### config.mk
export PLATFORM = ihp-sg13g2
export DESIGN_NAME = i2c_receptor_param
export DESIGN_NICKNAME = d
export VERILOG_FILES = /design/src/rtl/i2c_pkg.sv /design/src/rtl/i2c_sync_edge.sv /design/src/rtl/i2c_receptor_param.sv
export SDC_FILE = /design/constraint.sdc
export NUM_CORES = 1
export LEC_CHECK = 0
export BUFFER_PORTS_ARGS = -buffer_cell sg13g2_buf_2
export CAP_MARGIN = 0
export CORE_UTILIZATION = 55
export DETAILED_ROUTE_END_ITERATION = 10
export MAX_ROUTING_LAYER = Metal4
export PLACE_DENSITY = 0.86
export SETUP_SLACK_MARGIN = 0.15
export SYNTH_ARGS = -nofsm -noshare
export SYNTH_HDL_FRONTEND = slang
export SYNTH_SLANG_ARGS = --single-unit
### constraint.sdc
create_clock -name clk_receptor -period 2.8 [get_ports clk_receptor]
set_clock_uncertainty 0.15 [all_clocks]
set_input_delay 0.42 -clock clk_receptor [delete_from_list [all_inputs] [get_ports clk_receptor]]
set_output_delay 0.42 -clock clk_receptor [all_outputs]
set_load 0.03 [all_outputs]
### src/rtl/i2c_pkg.sv
// Shared definitions for the oversampling I2C target: FSM encoding, counter width,
// general-call address and the debug snapshot struct.
package i2c_pkg;

  localparam int BIT_CNT_W = 3;

  localparam logic [2:0] ST_IDLE     = 3'd0;
  localparam logic [2:0] ST_ADDR     = 3'd1;
  localparam logic [2:0] ST_ADDR_ACK = 3'd2;
  localparam logic [2:0] ST_WR_BYTE  = 3'd3;
  localparam logic [2:0] ST_WR_ACK   = 3'd4;
  localparam logic [2:0] ST_RD_BYTE  = 3'd5;
  localparam logic [2:0] ST_RD_ACK   = 3'd6;
  localparam logic [2:0] ST_IGNORE   = 3'd7;

  localparam logic [6:0] GENERAL_CALL_ADDR = 7'h00;

  typedef struct packed {
    logic [2:0]           state;
    logic [BIT_CNT_W-1:0] bit_cnt;
    logic                 busy;
  } i2c_dbg_t;

endpackage

### src/rtl/i2c_sync_edge.sv
// Multi-flop synchroniser for one asynchronous I2C line with single-cycle rise/fall strobes.
module i2c_sync_edge #(
  parameter int   STAGES  = 2,
  parameter logic RST_VAL = 1'b1
) (
  input  logic clk_i,
  input  logic rst_ni,
  input  logic d_i,
  output logic level_o,
  output logic rise_o,
  output logic fall_o
);

  logic [STAGES-1:0] sync_q;
  logic              prev_q;

  // Reset to the idle bus level so releasing reset never fakes an edge.
  always_ff @(posedge clk_i or negedge rst_ni) begin
    if (!rst_ni) begin
      sync_q <= {STAGES{RST_VAL}};
      prev_q <= RST_VAL;
    end else begin
      sync_q <= {sync_q[STAGES-2:0], d_i};
      prev_q <= sync_q[STAGES-1];
    end
  end

  assign level_o = sync_q[STAGES-1];
  assign rise_o  = level_o & ~prev_q;
  assign fall_o  = ~level_o & prev_q;

endmodule

### src/rtl/i2c_receptor_param.sv
// I2C target oversampling SCL/SDA on clk_receptor; moves DATA_BYTES-wide words.
// Build macro I2C_GENERAL_CALL_EN additionally accepts writes to the general-call address.
module i2c_receptor_param
  import i2c_pkg::*;
#(
  parameter int DATA_BYTES  = 2,
  parameter int SYNC_STAGES = 2
) (
  input  logic                    clk_receptor,
  input  logic                    rst_receptor,
  input  logic [6:0]              I2C_ADDR_receptor,
  input  logic                    SCL,
  input  logic                    SDA_OUT,
  input  logic                    SDA_OE,
  input  logic [8*DATA_BYTES-1:0] RD_DATA_receptor,
  output logic                    SDA_IN,
  output logic [8*DATA_BYTES-1:0] WR_DATA_receptor,
  output logic                    wr_valid,
  output logic                    rd_req,
  output logic                    busy,
  output i2c_dbg_t                dbg_o
);

  localparam int DATA_W = 8 * DATA_BYTES;
  localparam int BC_W   = (DATA_BYTES > 1) ? $clog2(DATA_BYTES) : 1;

  logic bus_sda;
  logic scl_lvl, scl_rise, scl_fall;
  logic sda_lvl, sda_rise, sda_fall;
  logic start_det, stop_det;

  assign bus_sda = SDA_OE ? SDA_OUT : 1'b1;

  i2c_sync_edge #(.STAGES(SYNC_STAGES), .RST_VAL(1'b1)) u_sync_scl (
    .clk_i   (clk_receptor),
    .rst_ni  (rst_receptor),
    .d_i     (SCL),
    .level_o (scl_lvl),
    .rise_o  (scl_rise),
    .fall_o  (scl_fall)
  );

  i2c_sync_edge #(.STAGES(SYNC_STAGES), .RST_VAL(1'b1)) u_sync_sda (
    .clk_i   (clk_receptor),
    .rst_ni  (rst_receptor),
    .d_i     (bus_sda),
    .level_o (sda_lvl),
    .rise_o  (sda_rise),
    .fall_o  (sda_fall)
  );

  // Both lines share the same latency, so SCL level is aligned with the SDA edge.
  assign start_det = sda_fall & scl_lvl;
  assign stop_det  = sda_rise & scl_lvl;

  logic [2:0]           state_q, state_d;
  logic [BIT_CNT_W-1:0] bit_cnt_q, bit_cnt_d;
  logic [BC_W-1:0]      byte_cnt_q, byte_cnt_d;
  logic                 byte_done_q, byte_done_d;
  logic [7:0]           shift_q, shift_d;
  logic                 rnw_q, rnw_d;
  logic [DATA_W-1:0]    word_q, word_d, word_next;
  logic [DATA_W-1:0]    rd_shift_q, rd_shift_d;
  logic                 sda_in_q, sda_in_d;
  logic                 busy_q, busy_d;
  logic [DATA_W-1:0]    wr_data_q, wr_data_d;
  logic                 wr_valid_q, wr_valid_d;
  logic                 rd_req_q, rd_req_d;
  logic                 addr_match;
  logic                 last_byte;

  if (DATA_BYTES > 1) begin : g_multi
    assign word_next = {word_q[DATA_W-9:0], shift_q};
  end else begin : g_single
    assign word_next = shift_q;
  end

  assign last_byte = (byte_cnt_q == BC_W'(DATA_BYTES - 1));

  always_comb begin
`ifdef I2C_GENERAL_CALL_EN
    if (shift_q[7:1] == GENERAL_CALL_ADDR) addr_match = ~shift_q[0];
    else                                   addr_match = (shift_q[7:1] == I2C_ADDR_receptor);
`else
    addr_match = (shift_q[7:1] == I2C_ADDR_receptor);
`endif
  end

  // Bits are taken on SCL rise; SDA_IN and state advance on SCL fall.
  always_comb begin
    state_d     = state_q;
    bit_cnt_d   = bit_cnt_q;
    byte_cnt_d  = byte_cnt_q;
    byte_done_d = byte_done_q;
    shift_d     = shift_q;
    rnw_d       = rnw_q;
    word_d      = word_q;
    rd_shift_d  = rd_shift_q;
    sda_in_d    = sda_in_q;
    busy_d      = busy_q;
    wr_data_d   = wr_data_q;
    wr_valid_d  = 1'b0;
    rd_req_d    = 1'b0;
    if (start_det) begin
      state_d     = ST_ADDR;
      bit_cnt_d   = '0;
      byte_cnt_d  = '0;
      byte_done_d = 1'b0;
      sda_in_d    = 1'b1;
    end else if (stop_det) begin
      state_d     = ST_IDLE;
      bit_cnt_d   = '0;
      byte_cnt_d  = '0;
      byte_done_d = 1'b0;
      sda_in_d    = 1'b1;
      busy_d      = 1'b0;
    end else if (scl_rise) begin
      case (state_q)
        ST_ADDR, ST_WR_BYTE, ST_RD_BYTE: begin
          shift_d   = {shift_q[6:0], sda_lvl};
          bit_cnt_d = bit_cnt_q + 1'b1;
          if (bit_cnt_q == 3'd7) byte_done_d = 1'b1;
        end
        ST_RD_ACK: begin
          if (sda_lvl) begin
            state_d  = ST_IGNORE;
            sda_in_d = 1'b1;
          end
        end
        default: ;
      endcase
    end else if (scl_fall) begin
      case (state_q)
        ST_ADDR: begin
          if (byte_done_q) begin
            byte_done_d = 1'b0;
            if (addr_match) begin
              state_d  = ST_ADDR_ACK;
              sda_in_d = 1'b0;
              busy_d   = 1'b1;
              rnw_d    = shift_q[0];
            end else begin
              state_d  = ST_IGNORE;
              sda_in_d = 1'b1;
            end
          end
        end
        ST_ADDR_ACK: begin
          byte_cnt_d = '0;
          if (rnw_q) begin
            state_d    = ST_RD_BYTE;
            rd_req_d   = 1'b1;
            sda_in_d   = RD_DATA_receptor[DATA_W-1];
            rd_shift_d = RD_DATA_receptor << 1;
          end else begin
            state_d  = ST_WR_BYTE;
            sda_in_d = 1'b1;
          end
        end
        ST_WR_BYTE: begin
          if (byte_done_q) begin
            byte_done_d = 1'b0;
            state_d     = ST_WR_ACK;
            sda_in_d    = 1'b0;
            word_d      = word_next;
          end
        end
        ST_WR_ACK: begin
          state_d  = ST_WR_BYTE;
          sda_in_d = 1'b1;
          if (last_byte) begin
            byte_cnt_d = '0;
            wr_data_d  = word_q;
            wr_valid_d = 1'b1;
          end else begin
            byte_cnt_d = byte_cnt_q + 1'b1;
          end
        end
        ST_RD_BYTE: begin
          if (byte_done_q) begin
            byte_done_d = 1'b0;
            state_d     = ST_RD_ACK;
            sda_in_d    = 1'b1;
          end else begin
            sda_in_d   = rd_shift_q[DATA_W-1];
            rd_shift_d = rd_shift_q << 1;
          end
        end
        ST_RD_ACK: begin
          // Reaching this fall still in RD_ACK means the master ACKed.
          state_d = ST_RD_BYTE;
          if (last_byte) begin
            byte_cnt_d = '0;
            rd_req_d   = 1'b1;
            sda_in_d   = RD_DATA_receptor[DATA_W-1];
            rd_shift_d = RD_DATA_receptor << 1;
          end else begin
            byte_cnt_d = byte_cnt_q + 1'b1;
            sda_in_d   = rd_shift_q[DATA_W-1];
            rd_shift_d = rd_shift_q << 1;
          end
        end
        default: ;
      endcase
    end
  end

  always_ff @(posedge clk_receptor or negedge rst_receptor) begin
    if (!rst_receptor) begin
      state_q     <= ST_IDLE;
      bit_cnt_q   <= '0;
      byte_cnt_q  <= '0;
      byte_done_q <= 1'b0;
      shift_q     <= '0;
      rnw_q       <= 1'b0;
      word_q      <= '0;
      rd_shift_q  <= '0;
      sda_in_q    <= 1'b1;
      busy_q      <= 1'b0;
      wr_data_q   <= '0;
      wr_valid_q  <= 1'b0;
      rd_req_q    <= 1'b0;
    end else begin
      state_q     <= state_d;
      bit_cnt_q   <= bit_cnt_d;
      byte_cnt_q  <= byte_cnt_d;
      byte_done_q <= byte_done_d;
      shift_q     <= shift_d;
      rnw_q       <= rnw_d;
      word_q      <= word_d;
      rd_shift_q  <= rd_shift_d;
      sda_in_q    <= sda_in_d;
      busy_q      <= busy_d;
      wr_data_q   <= wr_data_d;
      wr_valid_q  <= wr_valid_d;
      rd_req_q    <= rd_req_d;
    end
  end

  // wr_valid and rd_req are single-cycle strobes with no back-pressure.
  assign SDA_IN           = sda_in_q;
  assign WR_DATA_receptor = wr_data_q;
  assign wr_valid         = wr_valid_q;
  assign rd_req           = rd_req_q;
  assign busy             = busy_q;
  assign dbg_o            = '{state: state_q, bit_cnt: bit_cnt_q, busy: busy_q};

endmodule

==> out/metrics.csv, run 1 <==
metric,value,unit
# diodes,0,
leading post-synthesis cells by cell area,"dfrbpq_1, mux2_1, o21ai_1",
CP Class,flip-flop to flip-flop,
routed len/inst,26.1,um
H-tree depth,4,
Psw,683,uW
share of total power in combinational logic,20.5,%
worst-skew pair later-pin latency,0.33,ns
final setup vio count,0,
pins over their fanout limit,1,
pwr dens,440,nW/um^2
# IOs,55,
Tap Count,0,
Layout Cells excl Fill,367,
maxcap violations,0,
Resized cells post-CTS,0,
"count leader, synth",dfrbpq_1,
Worst VDD drop,4.15,mV
clk buf depth,2,
Congestion Overflow GR,0,
leakage,0.278,uW
hold_buf cts,0,
RSZ-0062 raised after global routing,false,
vias in the first global route,2408,
GP Congestion,0.631,
worst path required time,2.86,ns
Post-route DRC,0,
mapped cell area,6250,um^2
Detail Route Antenna Nets,0,
All-Layer GR Usage,9.68,%
CP endpoint kind,flip-flop,
Die X,142,um
crit path DAT,1.83,ns
Iter 0 DRT Violations,205,
fill count,497,
syn nets,308,
Buffers on Ports,54,
"area leader, netlist",dfrbpq_1,
Layout area overhead,14.4,%
Cells after Synth,280,
Setup WS post-layout,1.03,ns
Rel. slew slack,81.1,%
CTS buffer count,17,
CP max FO,8,
share of power burned in registers,57.2,%
internal power,2470,uW
Synth top area share,58.0,%
share of layout cells above drive strength 1,21.0,%
DIE HEIGHT,142,um
Fin Setup TNS,0,ns
drt first pass iters,4,
sw frac,21.7,%
top post-synthesis cells by count,"dfrbpq_1, mux2_1, o21ai_1",
largest net degree at the start of global routing,17,
"Top FF cell, synth",dfrbpq_1,
final critical-path required period,1.77,ns
cell count after placement,344,
R2R Setup Slk,1.03,ns
post-CTS setup buffers,0,
final WL,9.56,mm
Rows,27,
Yosys reg bits,74,
register area share after synthesis,58.0,%
clock root buffer,buf_4,
status,"complete, but fails checks",
Sink Count,74,
DR vias,2225,
post-synth cell types,29,
pins over their slew limit,0,
vias per cell,6.06,
CTS tree,done,
nets@finish,391,
CP Launch Type,flip-flop,
Fin. Hold Viols,0,
die area,20100,um^2
maximum clock frequency,565,MHz
Final Util,66.1,%
initial core utilization,57.8,%
Yosys warning total,1,
initial antenna violation count,0,
Mean Syn Cell Area,22.3,um^2
Least-Margin Pin Slew,0.473,ns
worst hold path type,flip-flop to flip-flop,
DP Wirelength,7.44,mm
clock share of power,22.3,%
"CTS clk-pin slew, worst paths",0.03,ns
Worst Setup Slack post-DPL,1.05,ns
period utilization,63.2,%
first-pass GRT wire length,15.5,mm
violations in the final reports,max-fanout violations,
Core Region,10800,um^2
sequential cells by signal, indices dropped and copies added, names as in the netlist:
name               cells
WR_DATA_receptor      16
word_q                16
rd_shift_q            15
shift_q                8
bit_cnt_q              3
state_q                3
u_sync_scl.sync_q      2
u_sync_sda.sync_q      2
SDA_IN                 1
busy                   1
byte_cnt_q             1
byte_done_q            1
rd_req                 1
rnw_q                  1
u_sync_scl.prev_q      1
u_sync_sda.prev_q      1
wr_valid               1
layout by cell type, fill, tap and decap left out, drive strengths merged:
master / Yosys / routed
nand4: 3 / 3
nor2: 11 / 11
a221oi: 5 / 5
a21o: 3 / 3
a22oi: 6 / 6
mux2: 71 / 71
nand3: 5 / 5
xor2: 1 / 1
buf: 13 / 94
nor2b: 6 / 6
nand2b: 4 / 4
dfrbpq: 74 / 74
nand2: 14 / 14
nor3: 3 / 3
and2: 5 / 5
a21oi: 7 / 7
xnor2: 8 / 8
o21ai: 18 / 18
or2: 5 / 5
and3: 1 / 1
nor4: 3 / 3
inv: 13 / 19
and4: 1 / 1
worst paths after layout:
kind | start | end | depth (start not counted)
hold reg to reg | u_sync_sda.sync_q[0]$_DFF_PN1_ | u_sync_sda.sync_q[1]$_DFF_PN1_ | 0
max in group asynchronous | rst_receptor | word_q[7]$_DFFE_PN0P_ | 4
setup / recovery | state_q[0]$_DFFE_PN0P_ | rd_shift_q[2]$_DFFE_PN0P_ | 8
hold / removal | u_sync_sda.sync_q[0]$_DFF_PN1_ | u_sync_sda.sync_q[1]$_DFF_PN1_ | 0
setup reg to reg | state_q[0]$_DFFE_PN0P_ | rd_shift_q[2]$_DFFE_PN0P_ | 8
min in group asynchronous | rst_receptor | rd_shift_q[7]$_DFFE_PN0P_ | 1
kinds of logic after synthesis:
group | Yosys count | synth area share (%)
AOI/OAI and AO/OA | 39 | 6.44
xor gates and xnor gates | 9 | 2.09
buffers and inverters | 26 | 4.06
DFF | 74 | 58.0
muxes | 71 | 20.6
and+or+nand+nor | 61 | 8.85
cell type report:
type	instances	area, um^2	share of cell area, %
clock buffer	17	392	5.48
sequential	74	3630	50.7
clock inverter	6	32.7	0.456
timing repair buffer	77	660	9.23
inverter	13	70.8	0.989
multi-input combinational	180	2380	33.2
layer usage:
metal | routed length (um) | global-route usage (%) | vias up
Metal1 | - | - | 1219
Metal2 | 5140 | 17.2 | 964
Metal3 | 4220 | 11.4 | 42
Metal4 | 204 | 0 | 0
Metal5 | 0 | - | -
power groups by stage:
stage          clock [uW]  sequential (uW)  combinational (uW)
2_1_floorplan           0             1810                 522
3_3_place_gp            0             1810                 626
3_5_place_dp            0             1810                 648
4_1_cts               720             1810                 643
5_1_grt               769             1830                 703
6_report              703             1800                 647
per-stage QoR:
stage	cell area, um^2	hold WS (ns)	power [uW]
2_1_floorplan	6250	0.0336	2330
3_3_place_gp	6730	0.0350	2440
3_5_place_dp	6730	0.0345	2460
4_1_cts	7160	0.0279	3170
5_1_grt	7160	0.0115	3300
6_report	7160	0.0430	3150
critical path, cell delays in order, from the launching register on:
cell and delay (ns):
dfrbpq_1 0.20, buf_1 0.17, buf_1 0.19, nand2b_1 0.12, o21ai_1 0.12, a22oi_1 0.08, or2_1 0.23, buf_1 0.22
mux2_1 0.17
Power figures use the tool's default switching activity.
==> inputs of run 2 (changes only) <==
==> constraint.sdc (replaced) <==
create_clock -name clk_receptor -period 1.8 [get_ports clk_receptor]
set_clock_uncertainty 0.15 [all_clocks]
set_input_delay 0.27 -clock clk_receptor [delete_from_list [all_inputs] [get_ports clk_receptor]]
set_output_delay 0.27 -clock clk_receptor [all_outputs]
set_load 0.03 [all_outputs]
==> run 2 against run 1 <==
Compared with the run above:
- clock power is 56% higher
- flip-flop and latch count stayed put
- via count is 3.8% higher
- worst hold slack worse by 0.022 ns
- largest power group unchanged
- routed wire length is 1.7% higher
- sequential share of layout area is 0.76 points lower
- die area stayed put
- highest routed layer unchanged
- largest cell class unchanged
- critical path depth is 3 lower
- the run still ends with max-fanout violations unresolved
==> out/metrics.csv, run 2 (synthesized netlist as in run 1, its figures left out) <==
metric,value,unit,change
die area,20100,um^2,unchanged
Worst Setup SP,state_q[0]$_DFFE_PN0P_,,
CP endpoint,shift_q[4]$_DFFE_PN0P_,,
# IOs,55,,unchanged
"CTS clk-pin slew, worst paths",0.03,ns,about the same
vias per cell,6.16,,+1.6%
Rel. slew slack,85.1,%,+4.0 points
status,"complete, but fails checks",,
pins over their fanout limit,1,,unchanged
CP endpoint kind,flip-flop,,
Least-Margin Pin Slew,0.372,ns,-0.100 ns
worst hold path type,primary input to async pin,,
worst-skew pair later-pin latency,0.33,ns,about the same
most frequent cells in the layout,"dfrbpq_1, mux2_1, buf_2",,
maxcap violations,0,,unchanged
pwr dens,679,nW/um^2,+54%
largest net degree at the start of global routing,17,,unchanged
Fin Setup TNS,0,ns,unchanged
Resized cells post-CTS,0,,unchanged
Worst VDD drop,8.58,mV,+110%
first-pass GRT wire length,15.8,mm,+1.8%
nets@finish,399,,+2.0%
Final Util,67.1,%,+1.0 points
maximum clock frequency,657,MHz,+16%
final setup vio count,0,,unchanged
Reg2Reg Depth,5,,-3
H-tree depth,4,,unchanged
worst path required time,1.86,ns,-1.00 ns
fill count,485,,-2.4%
"commonest non-fill, non-tap cell in the layout",dfrbpq_1,,
R2R Setup Slk,0.28,ns,-0.75 ns
Congestion Overflow GR,0,,unchanged
All-Layer GR Usage,9.77,%,+0.091 points
DR vias,2310,,+3.8%
Buffers on Ports,54,,unchanged
crit path DAT,1.59,ns,-0.24 ns
drt first pass iters,4,,unchanged
share of layout cells above drive strength 1,21.9,%,+0.89 points
DP Wirelength,7.62,mm,+2.4%
Detail Route Antenna Nets,0,,unchanged
CP max FO,8,,unchanged
# diodes,0,,unchanged
final critical-path required period,1.52,ns,-0.248 ns
vias in the first global route,2467,,+2.5%
clock root buffer,buf_4,,
initial core utilization,57.8,%,unchanged
FF-to-FF Start,state_q[0]$_DFFE_PN0P_,,
Fin. Hold Viols,0,,unchanged
violations in the final reports,max-fanout violations,,
Sink Count,74,,unchanged
Tap Count,0,,unchanged
leakage,0.275,uW,-1.1%
clk buf depth,2,,unchanged
Die X,142,um,unchanged
DIE HEIGHT,142,um,unchanged
Iter 0 DRT Violations,143,,-30%
Rows,27,,unchanged
Post-route DRC,0,,unchanged
routed len/inst,25.9,um,-0.44%
multi-input logic area,2380,um^2,unchanged
Core Region,10800,um^2,unchanged
pins over their slew limit,0,,unchanged
register area,3630,um^2,unchanged
final WL,9.73,mm,+1.7%
post-CTS setup buffers,0,,unchanged
Layout area overhead,16.2,%,
Worst R2R End,shift_q[4]$_DFFE_PN0P_,,
CP Launch Type,flip-flop,,
initial antenna violation count,0,,unchanged
CTS tree,done,,
CP Class,flip-flop to flip-flop,,
RSZ-0062 raised after global routing,false,,
GP Congestion,0.633,,+0.21%
CTS buffer count,17,,unchanged
period utilization,84.5,%,+21 points
## run 2: cell type report
cell class              count  area share [%]
clock buffers              17            5.39
flip-flops and latches     74            49.9
inverters                  13           0.974
multi-input cells         180            32.7
clock inverters             6           0.450
repair buffers             85            10.6
## run 2: how the worst min path moves through the flow
stage	start	end	slack [ns]	cells after the start
after detailed placement	u_sync_scl.sync_q[0]$_DFF_PN1_	u_sync_scl.sync_q[1]$_DFF_PN1_	0.03	0
after global placement	u_sync_sda.sync_q[0]$_DFF_PN1_	u_sync_sda.sync_q[1]$_DFF_PN1_	0.03	0
after CTS	rst_receptor	rd_shift_q[6]$_DFFE_PN0P_	0.01	1
after floorplan	u_sync_scl.sync_q[0]$_DFF_PN1_	u_sync_scl.sync_q[1]$_DFF_PN1_	0.03	0
final	rst_receptor	rd_shift_q[6]$_DFFE_PN0P_	0.02	1
after global routing	rst_receptor	rd_shift_q[6]$_DFFE_PN0P_	0.004	1
## run 2: metrics by stage
| stage | hold WS, ns | instances | power [uW] | setup WS [ns] | instance area [um^2] |
|---|---|---|---|---|---|
| floorplan | 0.0336 | 280 | 3630 | 0.369 | 6250 |
| global placement | 0.0339 | 349 | 3820 | 0.314 | 6790 |
| detailed placement | 0.0342 | 349 | 3850 | 0.287 | 6790 |
| CTS | 0.0135 | 375 | 4970 | 0.283 | 7260 |
| global route | 0.00436 | 375 | 5160 | 0.177 | 7260 |
| finish | 0.0210 | 375 | 4930 | 0.279 | 7260 |
## run 2: routing by layer
metal | vias up | track usage (%) | wire [um]
Metal1 | 1241 | - | -
Metal2 | 1024 | 17.4 | 4990
Metal3 | 45 | 11.2 | 4490
Metal4 | 0 | 0.256 | 252
Metal5 | - | - | 0
## run 2: repair_timing
action                                 CTS  global route
hold buffers                             3             0
endpoints found under the hold margin    2             0
setup endpoints to repair                0             0
## run 2: critical path: stages, from the launching register on
cell and delay (ns):
dfrbpq_1 0.21, buf_1 0.17, buf_1 0.19, nand4_1 0.31
buf_2 0.22, mux2_1 0.15
## run 2: power by group
part,total (uW),switching (uW),internal [uW]
Clock,1100,417,679
Sequential,2800,154,2640
Combinational,1040,500,538
Total,4930,1070,3860
==> inputs of run 3 (changes only) <==
--- a/config.mk
+++ b/config.mk
@@ -7,10 +7,10 @@
 export LEC_CHECK = 0
 export BUFFER_PORTS_ARGS = -buffer_cell sg13g2_buf_2
 export CAP_MARGIN = 0
-export CORE_UTILIZATION = 55
+export CORE_UTILIZATION = 51
 export DETAILED_ROUTE_END_ITERATION = 10
 export MAX_ROUTING_LAYER = Metal4
-export PLACE_DENSITY = 0.86
+export PLACE_DENSITY = 0.84
 export SETUP_SLACK_MARGIN = 0.15
 export SYNTH_ARGS = -nofsm -noshare
 export SYNTH_HDL_FRONTEND = slang
==> constraint.sdc (replaced) <==
create_clock -name clk_receptor -period 1.23 [get_ports clk_receptor]
set_clock_uncertainty 0.15 [all_clocks]
set_input_delay 0.1845 -clock clk_receptor [delete_from_list [all_inputs] [get_ports clk_receptor]]
set_output_delay 0.1845 -clock clk_receptor [all_outputs]
set_load 0.03 [all_outputs]
==> run 3 against run 2 <==
Compared with the run above:
- the run ends with max-fanout violations, negative setup slack unresolved
- combinational power grew 120%
- non-clock buffer count grew 82
- register-to-register slack lost 0.41 ns
- sequential power grew 48%
- first-iteration DRC count grew 59%
- setup slack lost 0.41 ns
- total power grew 66%
- final cell count grew 24%
- utilization grew 7.0 points
- clock power grew 59%
- worst hold slack gained 0.023 ns
- count of clock-buffer cells in the layout grew 9
==> out/metrics.csv, run 3 (synthesized netlist as in run 1, its figures left out) <==
metric,value,unit,change
CP Launch Type,flip-flop,,
clk buf depth,2,,unchanged
initial antenna violation count,0,,unchanged
routed len/inst,26.1,um,+0.65%
Final Util,74.1,%,+7.0 points
initial core utilization,53.5,%,-4.2 points
pins over their fanout limit,1,,unchanged
worst path required time,1.29,ns,-0.57 ns
drt first pass iters,4,,unchanged
"CTS clk-pin slew, worst paths",0.03,ns,about the same
clock root buffer,buf_4,,
final setup vio count,43,,+43
Detail Route Antenna Nets,0,,unchanged
# diodes,0,,unchanged
worst hold path type,flip-flop to flip-flop,,
Worst VDD drop,10.7,mV,+25%
# IOs,55,,unchanged
Fin. Hold Viols,0,,unchanged
die area,21200,um^2,+5.9%
CP endpoint,rd_shift_q[9]$_DFFE_PN0P_,,
Min Hold Slack,0.0440,ns,+0.0230 ns
Die X,146,um,+2.9%
Congestion Overflow GR,0,,unchanged
FF-to-FF Start,state_q[0]$_DFFE_PN0P_,,
status,"complete, but fails checks",,
Core Region,11700,um^2,+7.9%
CP Class,flip-flop to flip-flop,,
Routed Metal4 length,569,um,+130%
Buffers on Ports,54,,unchanged
H-tree depth,4,,unchanged
vias per cell,5.85,,-5.0%
final WL,12.2,mm,+25%
CTS buffer count,17,,unchanged
Iter 0 DRT Violations,228,,+59%
CP max FO,6,,-2
GP Congestion,0.620,,-2.0%
R2R Setup Slk,-0.13,ns,-0.41 ns
first-pass GRT wire length,19.2,mm,+22%
Setup WS post-layout,-0.135,ns,-0.413 ns
Sink Count,74,,unchanged
maxcap violations,0,,unchanged
Metal2 WL,6.58,mm,+32%
DP Wirelength,8.12,mm,+6.5%
period utilization,111,%,+26 points
share of layout cells above drive strength 1,31.3,%,+9.5 points
DR vias,2728,,+18%
crit-path cells,nand2b_2 > buf_1 > buf_2 > o21ai_1 > a22oi_1 > or2_2 > buf_2 > mux2_1,,
Fin Setup TNS,-2.60,ns,-2.60 ns
Reg2Reg Depth,8,,+3
nets@finish,481,,+21%
Layout Cells excl Fill,466,,+24%
Rows,28,,+3.7%
maximum clock frequency,733,MHz,+11%
Layout area overhead,38.4,%,
Worst R2R End,rd_shift_q[9]$_DFFE_PN0P_,,
"commonest non-fill, non-tap cell in the layout",mux2_1,,
leakage,0.274,uW,-0.32%
Least-Margin Pin Slew,0.238,ns,-0.135 ns
pwr dens,947,nW/um^2,+39%
Rel. slew slack,90.5,%,+5.4 points
pins over their slew limit,0,,unchanged
CTS tree,done,,
worst-skew pair later-pin latency,0.34,ns,about the same
Metal3 WL post-DR,5.02,mm,+12%
DIE HEIGHT,146,um,+2.9%
RSZ-0062 raised after global routing,true,,
vias in the first global route,2846,,+15%
All-Layer GR Usage,11.2,%,+1.4 points
most frequent cells in the layout,"mux2_1, buf_2, dfrbpq_1, buf_1, buf_8",,
violations in the final reports,"max-fanout violations, negative setup slack",,
max incr delay on CP,0.21,ns,-0.10 ns
final critical-path required period,1.36,ns,-0.157 ns
Worst Setup SP,state_q[0]$_DFFE_PN0P_,,
largest net degree at the start of global routing,17,,unchanged
Crit path top cell by count,buf_2,,
Worst Setup Slack post-DPL,-0.0688,ns,-0.356 ns
crit path DAT,1.43,ns,-0.16 ns
Tap Count,0,,unchanged
CP endpoint kind,flip-flop,,
Crit-path slowest cell,dfrbpq_2,,
Post-route DRC,0,,unchanged
cell count after placement,384,,+10%
run 3: changes by cell type in the layout (fill, tap and decap cells not counted), moves of 4 or more:
cell / change
buf_1: +41
buf_2: +10
dlygate4sd3_1: +16
nand2_1: -4
buf_16: +5
dfrbpq_1: -12
dfrbpq_2: +12
buf_8: +16
nand2_2: +4
run 3: worst min path at each step:
stage	to	cells after the start	start	slack, ns
finish	u_sync_sda.sync_q[1]$_DFF_PN1_	0	u_sync_sda.sync_q[0]$_DFF_PN1_	0.04
global route	u_sync_sda.sync_q[1]$_DFF_PN1_	0	u_sync_sda.sync_q[0]$_DFF_PN1_	0.05
CTS	u_sync_sda.sync_q[1]$_DFF_PN1_	0	u_sync_sda.sync_q[0]$_DFF_PN1_	0.04
detailed placement	u_sync_sda.sync_q[1]$_DFF_PN1_	0	u_sync_sda.sync_q[0]$_DFF_PN1_	0.03
global placement	u_sync_sda.sync_q[1]$_DFF_PN1_	0	u_sync_sda.sync_q[0]$_DFF_PN1_	0.04
floorplan	u_sync_scl.sync_q[1]$_DFF_PN1_	0	u_sync_scl.sync_q[0]$_DFF_PN1_	0.03
run 3: through the flow:
step                      cell area [um^2]  total power [uW]
after detailed placement              7170              5820
after global routing                  8650              8550
after CTS                             8550              8020
after global placement                7170              5750
after floorplan                       6310              5340
final                                 8650              8190
run 3: report_power, final:
group          switching [uW]  internal, uW  total (uW)
sequential                238          3890        4130
combinational             977          1340        2320
clock                     675          1080        1750
run 3: worst max-delay path: cells and delay by family (launching register included):
family | cells | cell delay [ns]
simple gates | 2 | 0.33
buf+inv | 3 | 0.27
compound gates | 2 | 0.15
mux | 1 | 0.14
flops | 1 | 0.21
run 3: cell type report:
type / count / area (um^2)
flip-flops and latches: 74 / 3650
fillers: 447 / 3030
multi-input cells: 180 / 2440
repair buffers: 167 / 2000
clock buffers: 26 / 457
inverters: 13 / 72.6
clock inverters: 6 / 32.7
run 3: repair_timing:
item | 4_1_cts | 5_1_grt
pin swaps | 13 | 11
endpoints found under the setup margin | 69 | 70
gates cloned | 0 | 0
setup buffers | 23 | 8
hold endpoints to repair | 18 | 0
hold buffers | 19 | 0
resized for setup | 57 | 11
run 3: routing by layer:
metal / track usage, % / up-vias / share of wire [%]
Metal1: - / 1409 / -
Metal2: 21.5 / 1218 / 54
Metal3: 11.9 / 101 / 41
Metal4: 0 / 0 / 4.7
Metal5: - / - / 0
